[src/rtl/riscv_pkg.sv]
// Shared RISC-V memory-access types and helpers for the load/store unit.
package riscv_pkg;

  localparam int XLEN = 32;

  typedef enum logic [1:0] {
    MEM_BYTE = 2'b00,
    MEM_HALF = 2'b01,
    MEM_WORD = 2'b10
  } mem_size_e;

  typedef enum logic [1:0] {
    IDLE,
    SPLIT,
    RESP
  } lsu_state_e;

  // Only the two address LSBs matter for natural alignment.
  function automatic logic is_misaligned(input logic [1:0] addr, input logic [1:0] size);
    case (size)
      MEM_HALF: return addr[0];
      MEM_WORD: return (addr != 2'b00);
      default:  return 1'b0;
    endcase
  endfunction

endpackage

[src/rtl/lsu_misalign_splitter_assembler.sv]
// Byte-lane insert into the split-load assembly word plus final zero/sign extension.
module lsu_byte_assembler
  import riscv_pkg::*;
(
  input  logic [XLEN-1:0] asm_i,
  input  logic [1:0]      lane_i,
  input  logic [7:0]      byte_i,
  input  logic [1:0]      size_i,
  input  logic            sign_ext_i,
  output logic [XLEN-1:0] asm_o,
  output logic [XLEN-1:0] ext_o
);

  always_comb begin
    asm_o = asm_i;
    asm_o[{lane_i, 3'b000} +: 8] = byte_i;
    case (size_i)
      MEM_HALF: ext_o = {{(XLEN-16){sign_ext_i & asm_o[15]}}, asm_o[15:0]};
      MEM_WORD: ext_o = asm_o;
      default:  ext_o = {{(XLEN-8){sign_ext_i & asm_o[7]}}, asm_o[7:0]};
    endcase
  end

endmodule

[src/rtl/lsu_misalign_splitter.sv]
// LSU front end: aligned accesses pass straight to data_memory; misaligned
// half/word accesses become sequential byte accesses with local reassembly.
module lsu_misalign_splitter
  import riscv_pkg::*;
#(
  parameter bit ALLOW_MISALIGNED = 1'b1
) (
  input  logic            clk_i,
  input  logic            rst_ni,
  input  logic            req_valid_i,
  output logic            req_ready_o,
  input  logic            req_write_i,
  input  logic [XLEN-1:0] req_addr_i,
  input  logic [XLEN-1:0] req_wdata_i,
  input  logic [1:0]      req_size_i,
  input  logic            req_sign_ext_i,
  output logic            resp_valid_o,
  output logic [XLEN-1:0] resp_rdata_o,
  output logic            resp_err_o,
  output logic            resp_split_o,
  output logic            mem_write_en_o,
  output logic [XLEN-1:0] mem_addr_o,
  output logic [XLEN-1:0] mem_write_data_o,
  output logic [1:0]      mem_size_o,
  output logic            mem_sign_ext_o,
  input  logic [XLEN-1:0] mem_read_data_i
);

  lsu_state_e      state_q, state_d;
  logic [XLEN-1:0] addr_q, addr_d;
  logic [XLEN-1:0] wdata_q, wdata_d;
  logic [1:0]      size_q, size_d;
  logic            sign_q, sign_d;
  logic            write_q, write_d;
  logic [1:0]      k_q, k_d;
  logic [XLEN-1:0] asm_q, asm_d;
  logic [XLEN-1:0] rdata_q, rdata_d;
  logic            err_q, err_d;
  logic            split_q, split_d;

  logic [XLEN-1:0] asm_ins, asm_ext;
  logic            mis, illegal;
  logic [1:0]      last_k;

  lsu_byte_assembler u_asm (
    .asm_i      (asm_q),
    .lane_i     (k_q),
    .byte_i     (mem_read_data_i[7:0]),
    .size_i     (size_q),
    .sign_ext_i (sign_q),
    .asm_o      (asm_ins),
    .ext_o      (asm_ext)
  );

  always_comb begin
    state_d          = state_q;
    addr_d           = addr_q;
    wdata_d          = wdata_q;
    size_d           = size_q;
    sign_d           = sign_q;
    write_d          = write_q;
    k_d              = k_q;
    asm_d            = asm_q;
    rdata_d          = rdata_q;
    err_d            = err_q;
    split_d          = split_q;
    req_ready_o      = 1'b0;
    mem_write_en_o   = 1'b0;
    mem_addr_o       = '0;
    mem_write_data_o = '0;
    mem_size_o       = MEM_BYTE;
    mem_sign_ext_o   = 1'b0;
    mis              = is_misaligned(req_addr_i[1:0], req_size_i);
    illegal          = (req_size_i == 2'b11);
    last_k           = (size_q == MEM_WORD) ? 2'd3 : 2'd1;

    case (state_q)
      IDLE: begin
        req_ready_o = 1'b1;
        if (req_valid_i) begin
          rdata_d = '0;
          err_d   = 1'b0;
          split_d = 1'b0;
          state_d = RESP;
          if (illegal || (mis && !ALLOW_MISALIGNED)) begin
            err_d = 1'b1;
          end else if (mis) begin
            addr_d  = req_addr_i;
            wdata_d = req_wdata_i;
            size_d  = req_size_i;
            sign_d  = req_sign_ext_i;
            write_d = req_write_i;
            k_d     = 2'd0;
            asm_d   = '0;
            state_d = SPLIT;
          end else begin
            mem_write_en_o   = req_write_i;
            mem_addr_o       = req_addr_i;
            mem_write_data_o = req_wdata_i;
            mem_size_o       = req_size_i;
            mem_sign_ext_o   = req_sign_ext_i;
            if (!req_write_i) rdata_d = mem_read_data_i;
          end
        end
      end
      SPLIT: begin
        // Address arithmetic wraps naturally at 2^XLEN.
        mem_addr_o       = addr_q + XLEN'(k_q);
        mem_write_data_o = {{(XLEN-8){1'b0}}, wdata_q[{k_q, 3'b000} +: 8]};
        mem_write_en_o   = write_q;
        if (!write_q) asm_d = asm_ins;
        k_d = k_q + 2'd1;
        if (k_q == last_k) begin
          split_d = 1'b1;
          rdata_d = write_q ? '0 : asm_ext;
          state_d = RESP;
        end
      end
      RESP:    state_d = IDLE;
      default: state_d = IDLE;
    endcase
  end

  always_ff @(posedge clk_i or negedge rst_ni) begin
    if (!rst_ni) begin
      state_q <= IDLE;
      addr_q  <= '0;
      wdata_q <= '0;
      size_q  <= MEM_BYTE;
      sign_q  <= 1'b0;
      write_q <= 1'b0;
      k_q     <= 2'd0;
      asm_q   <= '0;
      rdata_q <= '0;
      err_q   <= 1'b0;
      split_q <= 1'b0;
    end else begin
      state_q <= state_d;
      addr_q  <= addr_d;
      wdata_q <= wdata_d;
      size_q  <= size_d;
      sign_q  <= sign_d;
      write_q <= write_d;
      k_q     <= k_d;
      asm_q   <= asm_d;
      rdata_q <= rdata_d;
      err_q   <= err_d;
      split_q <= split_d;
    end
  end

  assign resp_valid_o = (state_q == RESP);
  assign resp_rdata_o = resp_valid_o ? rdata_q : '0;
  assign resp_err_o   = resp_valid_o & err_q;
  assign resp_split_o = resp_valid_o & split_q;

endmodule

[config.mk]
export PLATFORM = asap7
export DESIGN_NAME = lsu_misalign_splitter
export DESIGN_NICKNAME = d
export VERILOG_FILES = /design/src/rtl/riscv_pkg.sv /design/src/rtl/lsu_misalign_splitter_assembler.sv /design/src/rtl/lsu_misalign_splitter.sv
export SDC_FILE = /design/constraint.sdc
export NUM_CORES = 1
export LEC_CHECK = 0
export BUFFER_PORTS_ARGS = -buffer_cell BUFx2_ASAP7_75t_R
export CORE_ASPECT_RATIO = 0.8
export CORE_MARGIN = 1
export CORE_UTILIZATION = 60
export CORNER = TC
export CTS_CLUSTER_SIZE = 24
export DETAILED_ROUTE_END_ITERATION = 16
export PLACE_DENSITY = 0.88
export SLEW_MARGIN = 0
export SYNTH_ARGS = -nofsm -noshare
export SYNTH_HDL_FRONTEND = slang
export SYNTH_SLANG_ARGS = --single-unit
[constraint.sdc]
# times in ps, capacitances in fF
create_clock -name clk_i -period 1040 [get_ports clk_i]
set_input_delay 104 -clock clk_i [delete_from_list [all_inputs] [get_ports clk_i]]
set_output_delay 104 -clock clk_i [all_outputs]
set_load 1 [all_outputs]
---- Yosys cells after proc, flatten, opt, wreduce, memory -nomap -nowiden ----
Index checks and enable logic that the tools add are counted.
cells by class
  $add $sub $neg .......................... 3
  equal/unequal tests ..................... 13
  shift-type cells ........................ 3
  muxes and demuxes ....................... 51
  bitwise logic cells ..................... 5
  reductions and logical operators ........ 9
operator list
  cell                    count
  $mux 32                 17
  $pmux 32 s2             5
  $add 32x2->32           1
  $bwmux 32               1
  $shift 8x7->32 const A  1
  $shiftx 32x6->8         1
  $shiftx 8x7->32         1
  $mux 2                  12
  $mux 1                  11
  $ne 2x2->1 const B      5
  $eq 2x2->1 const B      4
  $pmux 2 s2              2
  $reduce_and 4->1        2
  $neg 5->7               1
  $eq 2x1->1 const B      3
  $pmux 1 s2              3
  $reduce_and 5->1        1
  $and 1x1->1             4
  $reduce_and 2->1        2
  $reduce_bool 2->1       2
  $reduce_and 3->1        1
  $add 2x1->2 const B     1
  $eq 2x2->1              1
  $logic_not 2->1         1
  $not 1->1               1
storage, ports and cells
  flip-flop bits (word level) ............. 138
  input bits .............................. 103
  word-level logic and storage cells ...... 95

---- Longest topological paths before layout ----
Gate-level depths: netlist of the first run.
  depth in word-level cells ............... 8
  gate-level depth with buffers ........... 10
  mapped depth without buffers ............ 9

---- By module ----
Synthesis of the first run repeated with hierarchy kept, for this count alone.
unflattened totals
  cell total of the unflattened synthesis .. 983
  area total of the unflattened synthesis .. 128.523 µm²
by module, submodules not included
  module                 times used  cells an instance  area each (µm²)  seq. area each (µm²)
  lsu_misalign_splitter  1           854                115.474          52.313
  lsu_byte_assembler     1           129                13.049           0.000

---- Worst setup path before layout of the first run ----
OpenSTA, ideal clock, no wires.
  path kind ............................... flip-flop to output port
  from .................................... register k_q[1]
  to ...................................... output port mem_addr_o[30]
  arrival time ............................ 447.4 ps
  required time ........................... 936.0 ps
  path slack .............................. 488.6 ps
  stages on the path, launching flop included .. 11
  buffers on the path ..................... 2
  cells stage by stage .................... DFFASRHQNx1 BUFx2 INVx1 BUFx2 FAx1 OR4x1 OR4x1 OR2x2 OR4x1 XOR2x2 AO32x1
between the ends
  longest elaborated chain between the ends .. 2
RTL lines
  item                    RTL line                      RTL
  from (decl)             lsu_misalign_splitter.sv:35   logic [1:0] k_q, k_d;
  from (signal assigned)  lsu_misalign_splitter.sv:144  k_q <= k_d;
  $add 32x2->32           lsu_misalign_splitter.sv:108  mem_addr_o = addr_q + XLEN'(k_q);
  $pmux 32 s2             lsu_misalign_splitter.sv:77   case (state_q)
  to (decl)               lsu_misalign_splitter.sv:22   output logic [XLEN-1:0] mem_addr_o,
No other way between the ends.

---- Worst setup path in the final report of the first run ----
Ends and elaborated chain as after synthesis.

==> metrics.md, run 1 <==
| Metric | Value |
|---|---|
| Max cap viols | 0 |
| Hpwl dp | 2.03 mm |
| Synth cell types | 31 |
| Most common cell after layout, fill and taps aside | BUFx2 |
| CP Max Fanout | 48 |
| Cell area after synthesis | 121 sq um |
| Mapped Cells | 890 |
| Nets | 1290 |
| Sink Count | 138 |
| Share of cells above drive strength 1 | 27.8% |
| R2R setup slack | 506 ps |
| Total negative slack | 0 ps |
| Mean Syn Cell Area | 0.136 sq um |
| Resized cells post-CTS | 0 |
| Pwr/cell area | 5800 nW/um^2 |
| Via Count | 10061 |
| Post-CTS Setup Bufs | 0 |
| RSZ-0062 raised after global routing | no |
| Clock buffer depth | 2 |
| Hold Path Class | in -> reg |
| Hold bufs inserted after CTS | 0 |
| Worst Skew | 5.85 ps |
| Starting density of the core | 61.4% |
| Post-synth top area cell | DFFASRHQNx1 |
| Number of global-route vias before repair | 9042 |
| Total global routing overflow | 0 |
| CTS buffer count | 17 |
| Area growth syn-to-layout | 19.8% |
| Clock Latency Late Sink | 85 ps |
| Worst-margin pin slew | 263 ps |
| Leak | 101 nW |
| Period utilization | 72.4% |
| Placed Cells | 1259 |
| DR pass1 iterations | 4 |
| First-pass GRT wire length | 4.50 mm |
| Finished Layout Cells | 1290 |
| Core ar. | 197 sq um |
| Antenna viol nets, final | 0 |
| GR Util All Layers | 13.2% |
| Max-slew violations | 0 |
| Placer congestion estimate | 0.582 |
| Area share of the largest cell type after synthesis | 43.4% |
| DR DRC count | 0 |
| Die Span Y | 14.7 um |
| Die X | 17.9 um |
| Outcome | finished, final reports clean |
| Final hold vios | 0 |
| Register clock-pin slew on the reported worst setup and hold paths | 17 ps |
| Largest net degree at the start of global routing | 80 |
| Crit start category | flop |
| Crit path DAT | 649 ps |
| CTS Root Cell | BUFx4 |
| Avg WL per Cell | 2.23 um |
| Fillers | 1005 |
| WHS | 40.0 ps |
| Max-slew headroom | 17.9% |
| Fin crit period | 753 ps |
| Place WS | 380 ps |
| Multi-input logic area | 59.7 sq um |
| N_diodes | 0 |
| CP required | 936 ps |
| Initial DRC count | 352 |
| TritonCTS clock tree | built |
| Io pins | 207 |
| Crit path kind | reg -> out |
| #FFs+latches synth | 138 |
| Final setup margin | 287 ps |
| Yosys Warn Count | 1 |
| Commonest cells after routing, fill and taps aside | BUFx2, AO21x1, DFFASRHQNx1, TIEHIx1, NAND2x1 |
| Max Clk Rate | 1330 MHz |
| WL final | 2.88 mm |
| IO Port Bufs | 206 |
| Peak supply drop | 2140 uV |
| Sequential area share after synthesis | 43.4% |
| Worst Setup End Kind | output port |
| Vias/cell | 7.80 |
| Largest cells by area after synthesis | DFFASRHQNx1, AO21x1, AO32x1, NAND2x1, NOR2x1 |
| H-tree depth | 4 |
| Die area | 262 sq um |
| # setup viols final | 0 |
| Seq. cell area | 52.3 sq um |
| Std-Cell Rows | 46 |
-- where the power goes --
group | switching (W) | total, W | internal (W)
Sequential | 0.0000697 | 0.000301 | 0.000231
Clock | 0.0000686 | 0.000147 | 0.0000782
Combinational | 0.000205 | 0.000390 | 0.000185
Total | 0.000343 | 0.000838 | 0.000494
-- per-layer routing --
metal	global-route usage (%)	vias to the layer above	wire [um]	share of wire, %
M1	-	3615	-	-
M2	31.5	5324	949	33
M3	24.6	989	1320	46
M4	5.25	131	487	17
M5	3.60	2	116	4.0
M6	0	0	0	0
M7	0	-	0	0
-- layout make-up --
class	count	area share, %
clock buffer	19	2.52
clock inverter	12	0.918
inverter	72	2.18
multi-input combinational	606	41.3
sequential	138	36.2
tap	92	1.86
tie	138	4.18
timing repair buffer	213	10.8
-- worst paths after layout --
| path | start | to | depth (start not counted) |
|---|---|---|---|
| worst max-delay path | k_q[1] | mem_addr_o[30] | 10 |
| worst min-delay path | req_addr_i[26] | addr_q[26] | 2 |
| worst max register to register | state_q[0] | rdata_q[9] | 7 |
| worst min register to register | err_q | err_q | 1 |
| max in group asynchronous | rst_ni | asm_q[31] | 2 |
| min in group asynchronous | rst_ni | rdata_q[27] | 1 |
-- registers in the layout, summed over array words and instances (netlist names) --
name     flops
addr_q      32
asm_q       32
rdata_q     32
wdata_q     32
k_q          2
size_q       2
state_q      2
err_q        1
sign_q       1
split_q      1
write_q      1
-- critical path: stages, from the launching register on --
cell,delay (ps)
DFFASRHQNx1,55
BUFx3,49
INVx1,83
FAx1,70
OR4x1,57
OR4x1,61
OR2x2,41
OR4x1,52
XOR2x2,39
AO32x1,24
BUFx2,21
-- cell usage after synthesis --
cell type / instances
OR5x1: 8
AOI22x1: 16
XOR2x2: 10
BUFx6f: 1
FAx1: 1
OR4x1: 13
AO32x1: 62
OA21x2: 22
AND3x1: 68
AOI221x1: 1
TIEHIx1: 1
NAND2x1: 82
AO221x1: 8
DFFASRHQNx1: 138
OA211x2: 26
BUFx2: 72
AOI21x1: 10
OAI21x1: 10
AO22x1: 1
AND2x2: 8
OA22x2: 2
OR3x1: 16
AO21x1: 138
NOR3x1: 1
OR2x2: 19
OA33x2: 1
OAI22x1: 2
NOR2x1: 79
MAJx2: 1
AND4x1: 1
INVx1: 72
-- logic make-up after synthesis --
logic type,Yosys count,share of synthesized area (%)
flip-flops,138,43.4
buffers and inverters,145,7.08
other,1,0.0363
AO/OA/AOI/OAI,299,26.1
AND/OR/NAND/NOR,295,21.8
adder cells (fa/ha/maj),2,0.278
XOR/XNOR,10,1.33
-- stage by stage --
stage	cell area (sq um)	util, %	power [W]
finish	145	73.6	0.000838
CTS	145	73.6	0.000835
floorplan	127	-	0.000617
detailed placement	140	71.0	0.000689
global placement	140	71.0	0.000683
global route	145	73.6	0.000865
(Power assumes the default switching activity.)
==> run 2: changes to the inputs <==
- CORE_UTILIZATION: 60 -> 56
- PLACE_DENSITY: 0.88 -> 0.83
- clock period: 1040 -> 790 ps (I/O delays scaled with it)
==> run 2 against run 1 <==
  * Final cell count rose by 0.31%
  * Routed wire length rose by 1.3%
  * Combinational power rose by 33%
  * Critical path depth fell by 1
  * First-iteration DRC count fell by 20%
  * Non-clock buffer count rose by 1
  * Sequential power rose by 30%
  * Sequential share of layout area barely moved
  * Setup slack got worse by 130 ps
  * Hold slack got worse by 26 ps
==> metrics.md, run 2 (synthesis results as in run 1) <==
| Metric | Value |
|---|---|
| CP Max Fanout | 12 |
| R2R setup slack | 278 ps |
| Final hold vios | 0 |
| Hold Crit Start | req_wdata_i[2] |
| Period utilization | 80.3% |
| Number of global-route vias before repair | 8753 |
| # setup viols final | 0 |
| Slowest-stage cell, CP | FAx1 |
| N_diodes | 0 |
| Via Count | 9937 |
| Peak supply drop | 3020 uV |
| Hpwl dp | 2.10 mm |
| Max Clk Rate | 1580 MHz |
| Io pins | 207 |
| Commonest cells after routing, fill and taps aside | BUFx2, AO21x1, DFFASRHQNx1, TIEHIx1, NAND2x1 |
| Worst-margin pin slew | 298 ps |
| Hold bufs inserted after CTS | 0 |
| Worst Setup End Kind | output port |
| Vias/cell | 7.68 |
| Max-slew headroom | 6.79% |
| Placer congestion estimate | 0.605 |
| Sink Count | 138 |
| Worst hold path stage count | 2 |
| Total negative slack | 0 ps |
| Crit path DAT | 555 ps |
| Std-Cell Rows | 48 |
| Max cap viols | 0 |
| Avg WL per Cell | 2.25 um |
| WHS | 13.7 ps |
| Hold Path Class | in -> reg |
| Worst r2r path cells | 7 |
| Starting density of the core | 56.9% |
| First-pass GRT wire length | 4.51 mm |
| Clock Latency Late Sink | 85 ps |
| Pwr/cell area | 7630 nW/um^2 |
| TritonCTS clock tree | built |
| Total global routing overflow | 0 |
| Crit path kind | reg -> out |
| Initial DRC count | 283 |
| Antenna viol nets, final | 0 |
| Most common cell after layout, fill and taps aside | BUFx2 |
| Clock buffer depth | 2 |
| Final setup margin | 156 ps |
| Top cell by count, worst path | OR4x1 |
| Worst r2r src | state_q[0] |
| CP delay by family, top | simple AND/OR/NAND/NOR gates |
| CP required | 711 ps |
| Outcome | finished, final reports clean |
| Max-slew violations | 0 |
| CTS buffer count | 17 |
| Crit path launch | k_q[1] |
| R2R Path End | rdata_q[12] |
| Area growth syn-to-layout | 19.9% |
| Largest net degree at the start of global routing | 100 |
| Nets | 1291 |
| Register clock-pin slew on the reported worst setup and hold paths | 17 ps |
| Worst path depth | 9 |
| GR Util All Layers | 12.6% |
| WL final | 2.91 mm |
| CTS Root Cell | BUFx4 |
| Seq. cell area | 52.3 sq um |
| Worst Hold Path EP | wdata_q[2] |
| Worst stage delay on the critical path | 64 ps |
| Die Span Y | 15.1 um |
| Fillers | 1135 |
| Multi-input logic area | 59.7 sq um |
| Resized cells post-CTS | 0 |
| Post-CTS Setup Bufs | 0 |
| IO Port Bufs | 206 |
| DR DRC count | 0 |
| Buf/Inv on CP | 2 |
| Cell Chain, Critical Path | INVx1 > FAx1 > OR4x1 > OR4x1 > OR2x2 > OR4x1 > XOR2x2 > AO32x1 > BUFx2 |
| H-tree depth | 4 |
| RSZ-0062 raised after global routing | no |
| DR pass1 iterations | 4 |
| Worst Skew | 5.34 ps |
| Crit start category | flop |
| Share of cells above drive strength 1 | 27.8% |
| Die area | 278 sq um |
| Leak | 102 nW |
| Core ar. | 212 sq um |
| Place WS | 248 ps |
| Die X | 18.4 um |
| Fin crit period | 634 ps |
-- run 2: metal layers --
metal	global-route usage, %	vias to the layer above	wire length (um)
M2	30.0	5259	955
M6	0	0	2
M1	-	3617	-
M7	0	-	0
M3	22.9	912	1330
M4	4.92	147	476
M5	4.53	2	145
-- run 2: how the worst max path moves through the flow --
stage                     end  slack [ps]
6_report       mem_addr_o[30]         156
5_1_grt        mem_addr_o[30]         139
4_1_cts        mem_addr_o[30]         159
3_5_place_dp   mem_addr_o[30]         248
3_3_place_gp   mem_addr_o[30]         256
2_1_floorplan  mem_addr_o[30]         264
-- run 2: area by class of cell --
class | count | share of cell area, %
multi-input combinational | 606 | 41.3
inverter | 72 | 2.18
clock inverter | 10 | 0.575
clock buffer | 20 | 2.71
tap | 96 | 1.94
tie | 138 | 4.17
sequential | 138 | 36.2
timing repair buffer | 214 | 10.9
-- run 2: power breakdown --
group | internal [W] | switching, W | total (W)
clock | 0.000108 | 0.0000853 | 0.000193
combinational | 0.000244 | 0.000276 | 0.000520
sequential | 0.000305 | 0.0000865 | 0.000391
total | 0.000656 | 0.000447 | 0.00110
-- run 2: worst reg2reg max path: cells and delay by family, from the launching register on --
kind / cells / stage delay, ps
AO/OA/AOI/OAI: 3 / 146
buffers and inverters: 2 / 133
AND/OR/NAND/NOR: 2 / 125
flip-flops: 1 / 100
-- run 2: through the flow --
step	power, W	instances	area (sq um)	util, %
after detailed placement	0.000909	1264	140	65.9
final	0.00110	1294	145	68.2
after CTS	0.00110	1294	145	68.2
after global placement	0.000902	1264	140	65.9
after floorplan	0.000813	1027	127	-
after global routing	0.00114	1294	145	68.2
==> run 3: changes to the inputs <==
- clock period: 790 -> 655 ps (I/O delays scaled with it)
==> run 3 against run 2 <==
  * Register-to-register slack lost 72 ps
  * Via count grew 2.4%
  * Non-clock buffer count grew 36
  * Clock power is 23% higher
  * Clock-buffer cell count did not move
  * Design area grew 2.0%
  * Power increased by 21%
  * Global-route usage about the same
  * Final cell count is 2.9% higher
  * Utilization grew 1.3 points
==> metrics.md, run 3 (synthesis results as in run 1) <==
| Metric | Value |
|---|---|
| # setup viols final | 0 |
| Pwr/cell area | 9090 nW/um^2 |
| CP required | 590 ps |
| Area growth syn-to-layout | 22.2% |
| Worst Setup End Kind | output port |
| Die area | 278 sq um |
| Layout Cell Area excl Fill | 147 sq um |
| Most common cell after layout, fill and taps aside | BUFx2 |
| Worst-margin pin slew | 243 ps |
| Internal power | 0.000794 W |
| Initial DRC count | 319 |
| R2R Path End | rdata_q[9] |
| Antenna viol nets, final | 0 |
| Clock Latency Late Sink | 84 ps |
| Post-CTS Setup Bufs | 0 |
| Place WS | 128 ps |
| Net Sw Power | 0.000546 W |
| Commonest cells after routing, fill and taps aside | BUFx2, AO21x1, DFFASRHQNx1, TIEHIx1, NAND2x1 |
| Starting density of the core | 56.9% |
| IO Port Bufs | 206 |
| DR pass1 iterations | 4 |
| GR Util All Layers | 12.5% |
| Final hold vios | 0 |
| Io pins | 207 |
| Register clock-pin slew on the reported worst setup and hold paths | 15 ps |
| First-pass GRT wire length | 4.51 mm |
| Worst r2r src | k_q[0] |
| Total negative slack | 0 ps |
| Outcome | finished, final reports clean |
| Via Count | 10171 |
| Combinational power share | 47.2% |
| Max Clk Rate | 1610 MHz |
| Hold Path Class | in -> reg |
| Sink Count | 138 |
| Clock buffer depth | 2 |
| Flop pwr share | 35.2% |
| Std-Cell Rows | 48 |
| Finished Core Util | 69.5% |
| Total global routing overflow | 0 |
| Period utilization | 95.0% |
| H-tree depth | 4 |
| Vias/cell | 7.64 |
| RSZ-0062 raised after global routing | no |
| Largest net degree at the start of global routing | 93 |
| Avg WL per Cell | 2.19 um |
| Worst Skew | 4.95 ps |
| Max-slew headroom | 23.9% |
| Leak | 105 nW |
| Peak supply drop | 4390 uV |
| N_diodes | 0 |
| Crit path DAT | 557 ps |
| Crit start category | flop |
| Worst hold path stage count | 2 |
| WHS | 3.13 ps |
| TritonCTS clock tree | built |
| Dpl cell area | 140 sq um |
| Share of cells above drive strength 1 | 30.0% |
| Max-slew violations | 0 |
| Worst Hold Path EP | addr_q[19] |
| Switching part of the total | 40.7% |
| R2R setup slack | 206 ps |
| CP Max Fanout | 12 |
| DR DRC count | 0 |
| Resized cells post-CTS | 0 |
| CTS Root Cell | BUFx4 |
| Number of global-route vias before repair | 8791 |
| Clock power frac | 17.6% |
| Fin crit period | 622 ps |
| Fillers | 1102 |
| Die Span Y | 15.1 um |
| Max cap viols | 0 |
| Hold Crit Start | req_addr_i[19] |
| CTS buffer count | 17 |
| Hpwl dp | 2.10 mm |
| Crit path kind | reg -> out |
| WL final | 2.92 mm |
| Worst r2r path cells | 8 |
| Nets | 1327 |
| Final setup margin | 32.9 ps |
| Core ar. | 212 sq um |
| Die X | 18.4 um |
| Placer congestion estimate | 0.604 |
-- run 3: cell count changes in the layout (fill, tap and decap cells not counted) --
cell,before,now
INVx4,2,4
BUFx2,205,238
BUFx8,2,1
INVx6,1,2
BUFx3,7,11
INVx5,1,3
INVx3,6,3
-- run 3: cell type report --
cell class,instances,area [sq um],share of cell area [%]
Multi-Input combinational cell,606,59.7,40.5
Sequential cell,138,52.3,35.5
Timing Repair Buffer,250,18.5,12.5
Tie cell,138,6.04,4.09
Clock buffer,20,3.82,2.59
Inverter,72,3.15,2.14
Tap cell,96,2.80,1.90
Clock inverter,12,1.11,0.752
-- run 3: critical path, stage by stage (launching register included) --
cell	delay [ps]
DFFASRHQNx1	61
INVx1	50
FAx1	65
OR4x1	56
OR4x1	61
OR2x2	41
OR4x1	53
XOR2x2	39
AO32x1	23
BUFx2	21
-- run 3: power by group through the flow --
stage                     clock network, W  registers (W)  logic [W]
after floorplan                          0       0.000454   0.000526
after global placement                   0       0.000473   0.000616
after detailed placement                 0       0.000475   0.000624
after CTS                         0.000238       0.000471   0.000626
after global routing              0.000247       0.000478   0.000660
final                             0.000237       0.000472   0.000632
-- run 3: timing repair --
| item | CTS | global route |
|---|---|---|
| hold buffers | 2 | 30 |
| endpoints found under the setup margin | 0 | 0 |
| hold endpoints to repair | 2 | 30 |
-- run 3: stage by stage --
| stage | power (W) | cells |
|---|---|---|
| global route | 0.00139 | 1332 |
| CTS | 0.00133 | 1302 |
| floorplan | 0.000980 | 1027 |
| detailed placement | 0.00110 | 1268 |
| global placement | 0.00109 | 1268 |
| finish | 0.00134 | 1332 |
-- run 3: how the worst max path moves through the flow --
stage                start        endpoint  slack, ps
global placement    k_q[1]  mem_addr_o[30]        136
CTS                 k_q[1]  mem_addr_o[30]         34
detailed placement  k_q[1]  mem_addr_o[30]        128
floorplan           k_q[1]  mem_addr_o[30]        142
finish              k_q[1]  mem_addr_o[30]         33
global route        k_q[1]  mem_addr_o[30]          9
-- run 3: metal layers --
layer | track usage [%] | vias up | routed length (um)
M7 | 0 | - | 0
M6 | 0 | 0 | 0
M5 | 3.93 | 0 | 124
M4 | 4.73 | 130 | 498
M3 | 23.4 | 1013 | 1350
M2 | 29.9 | 5337 | 945
M1 | - | 3691 | -
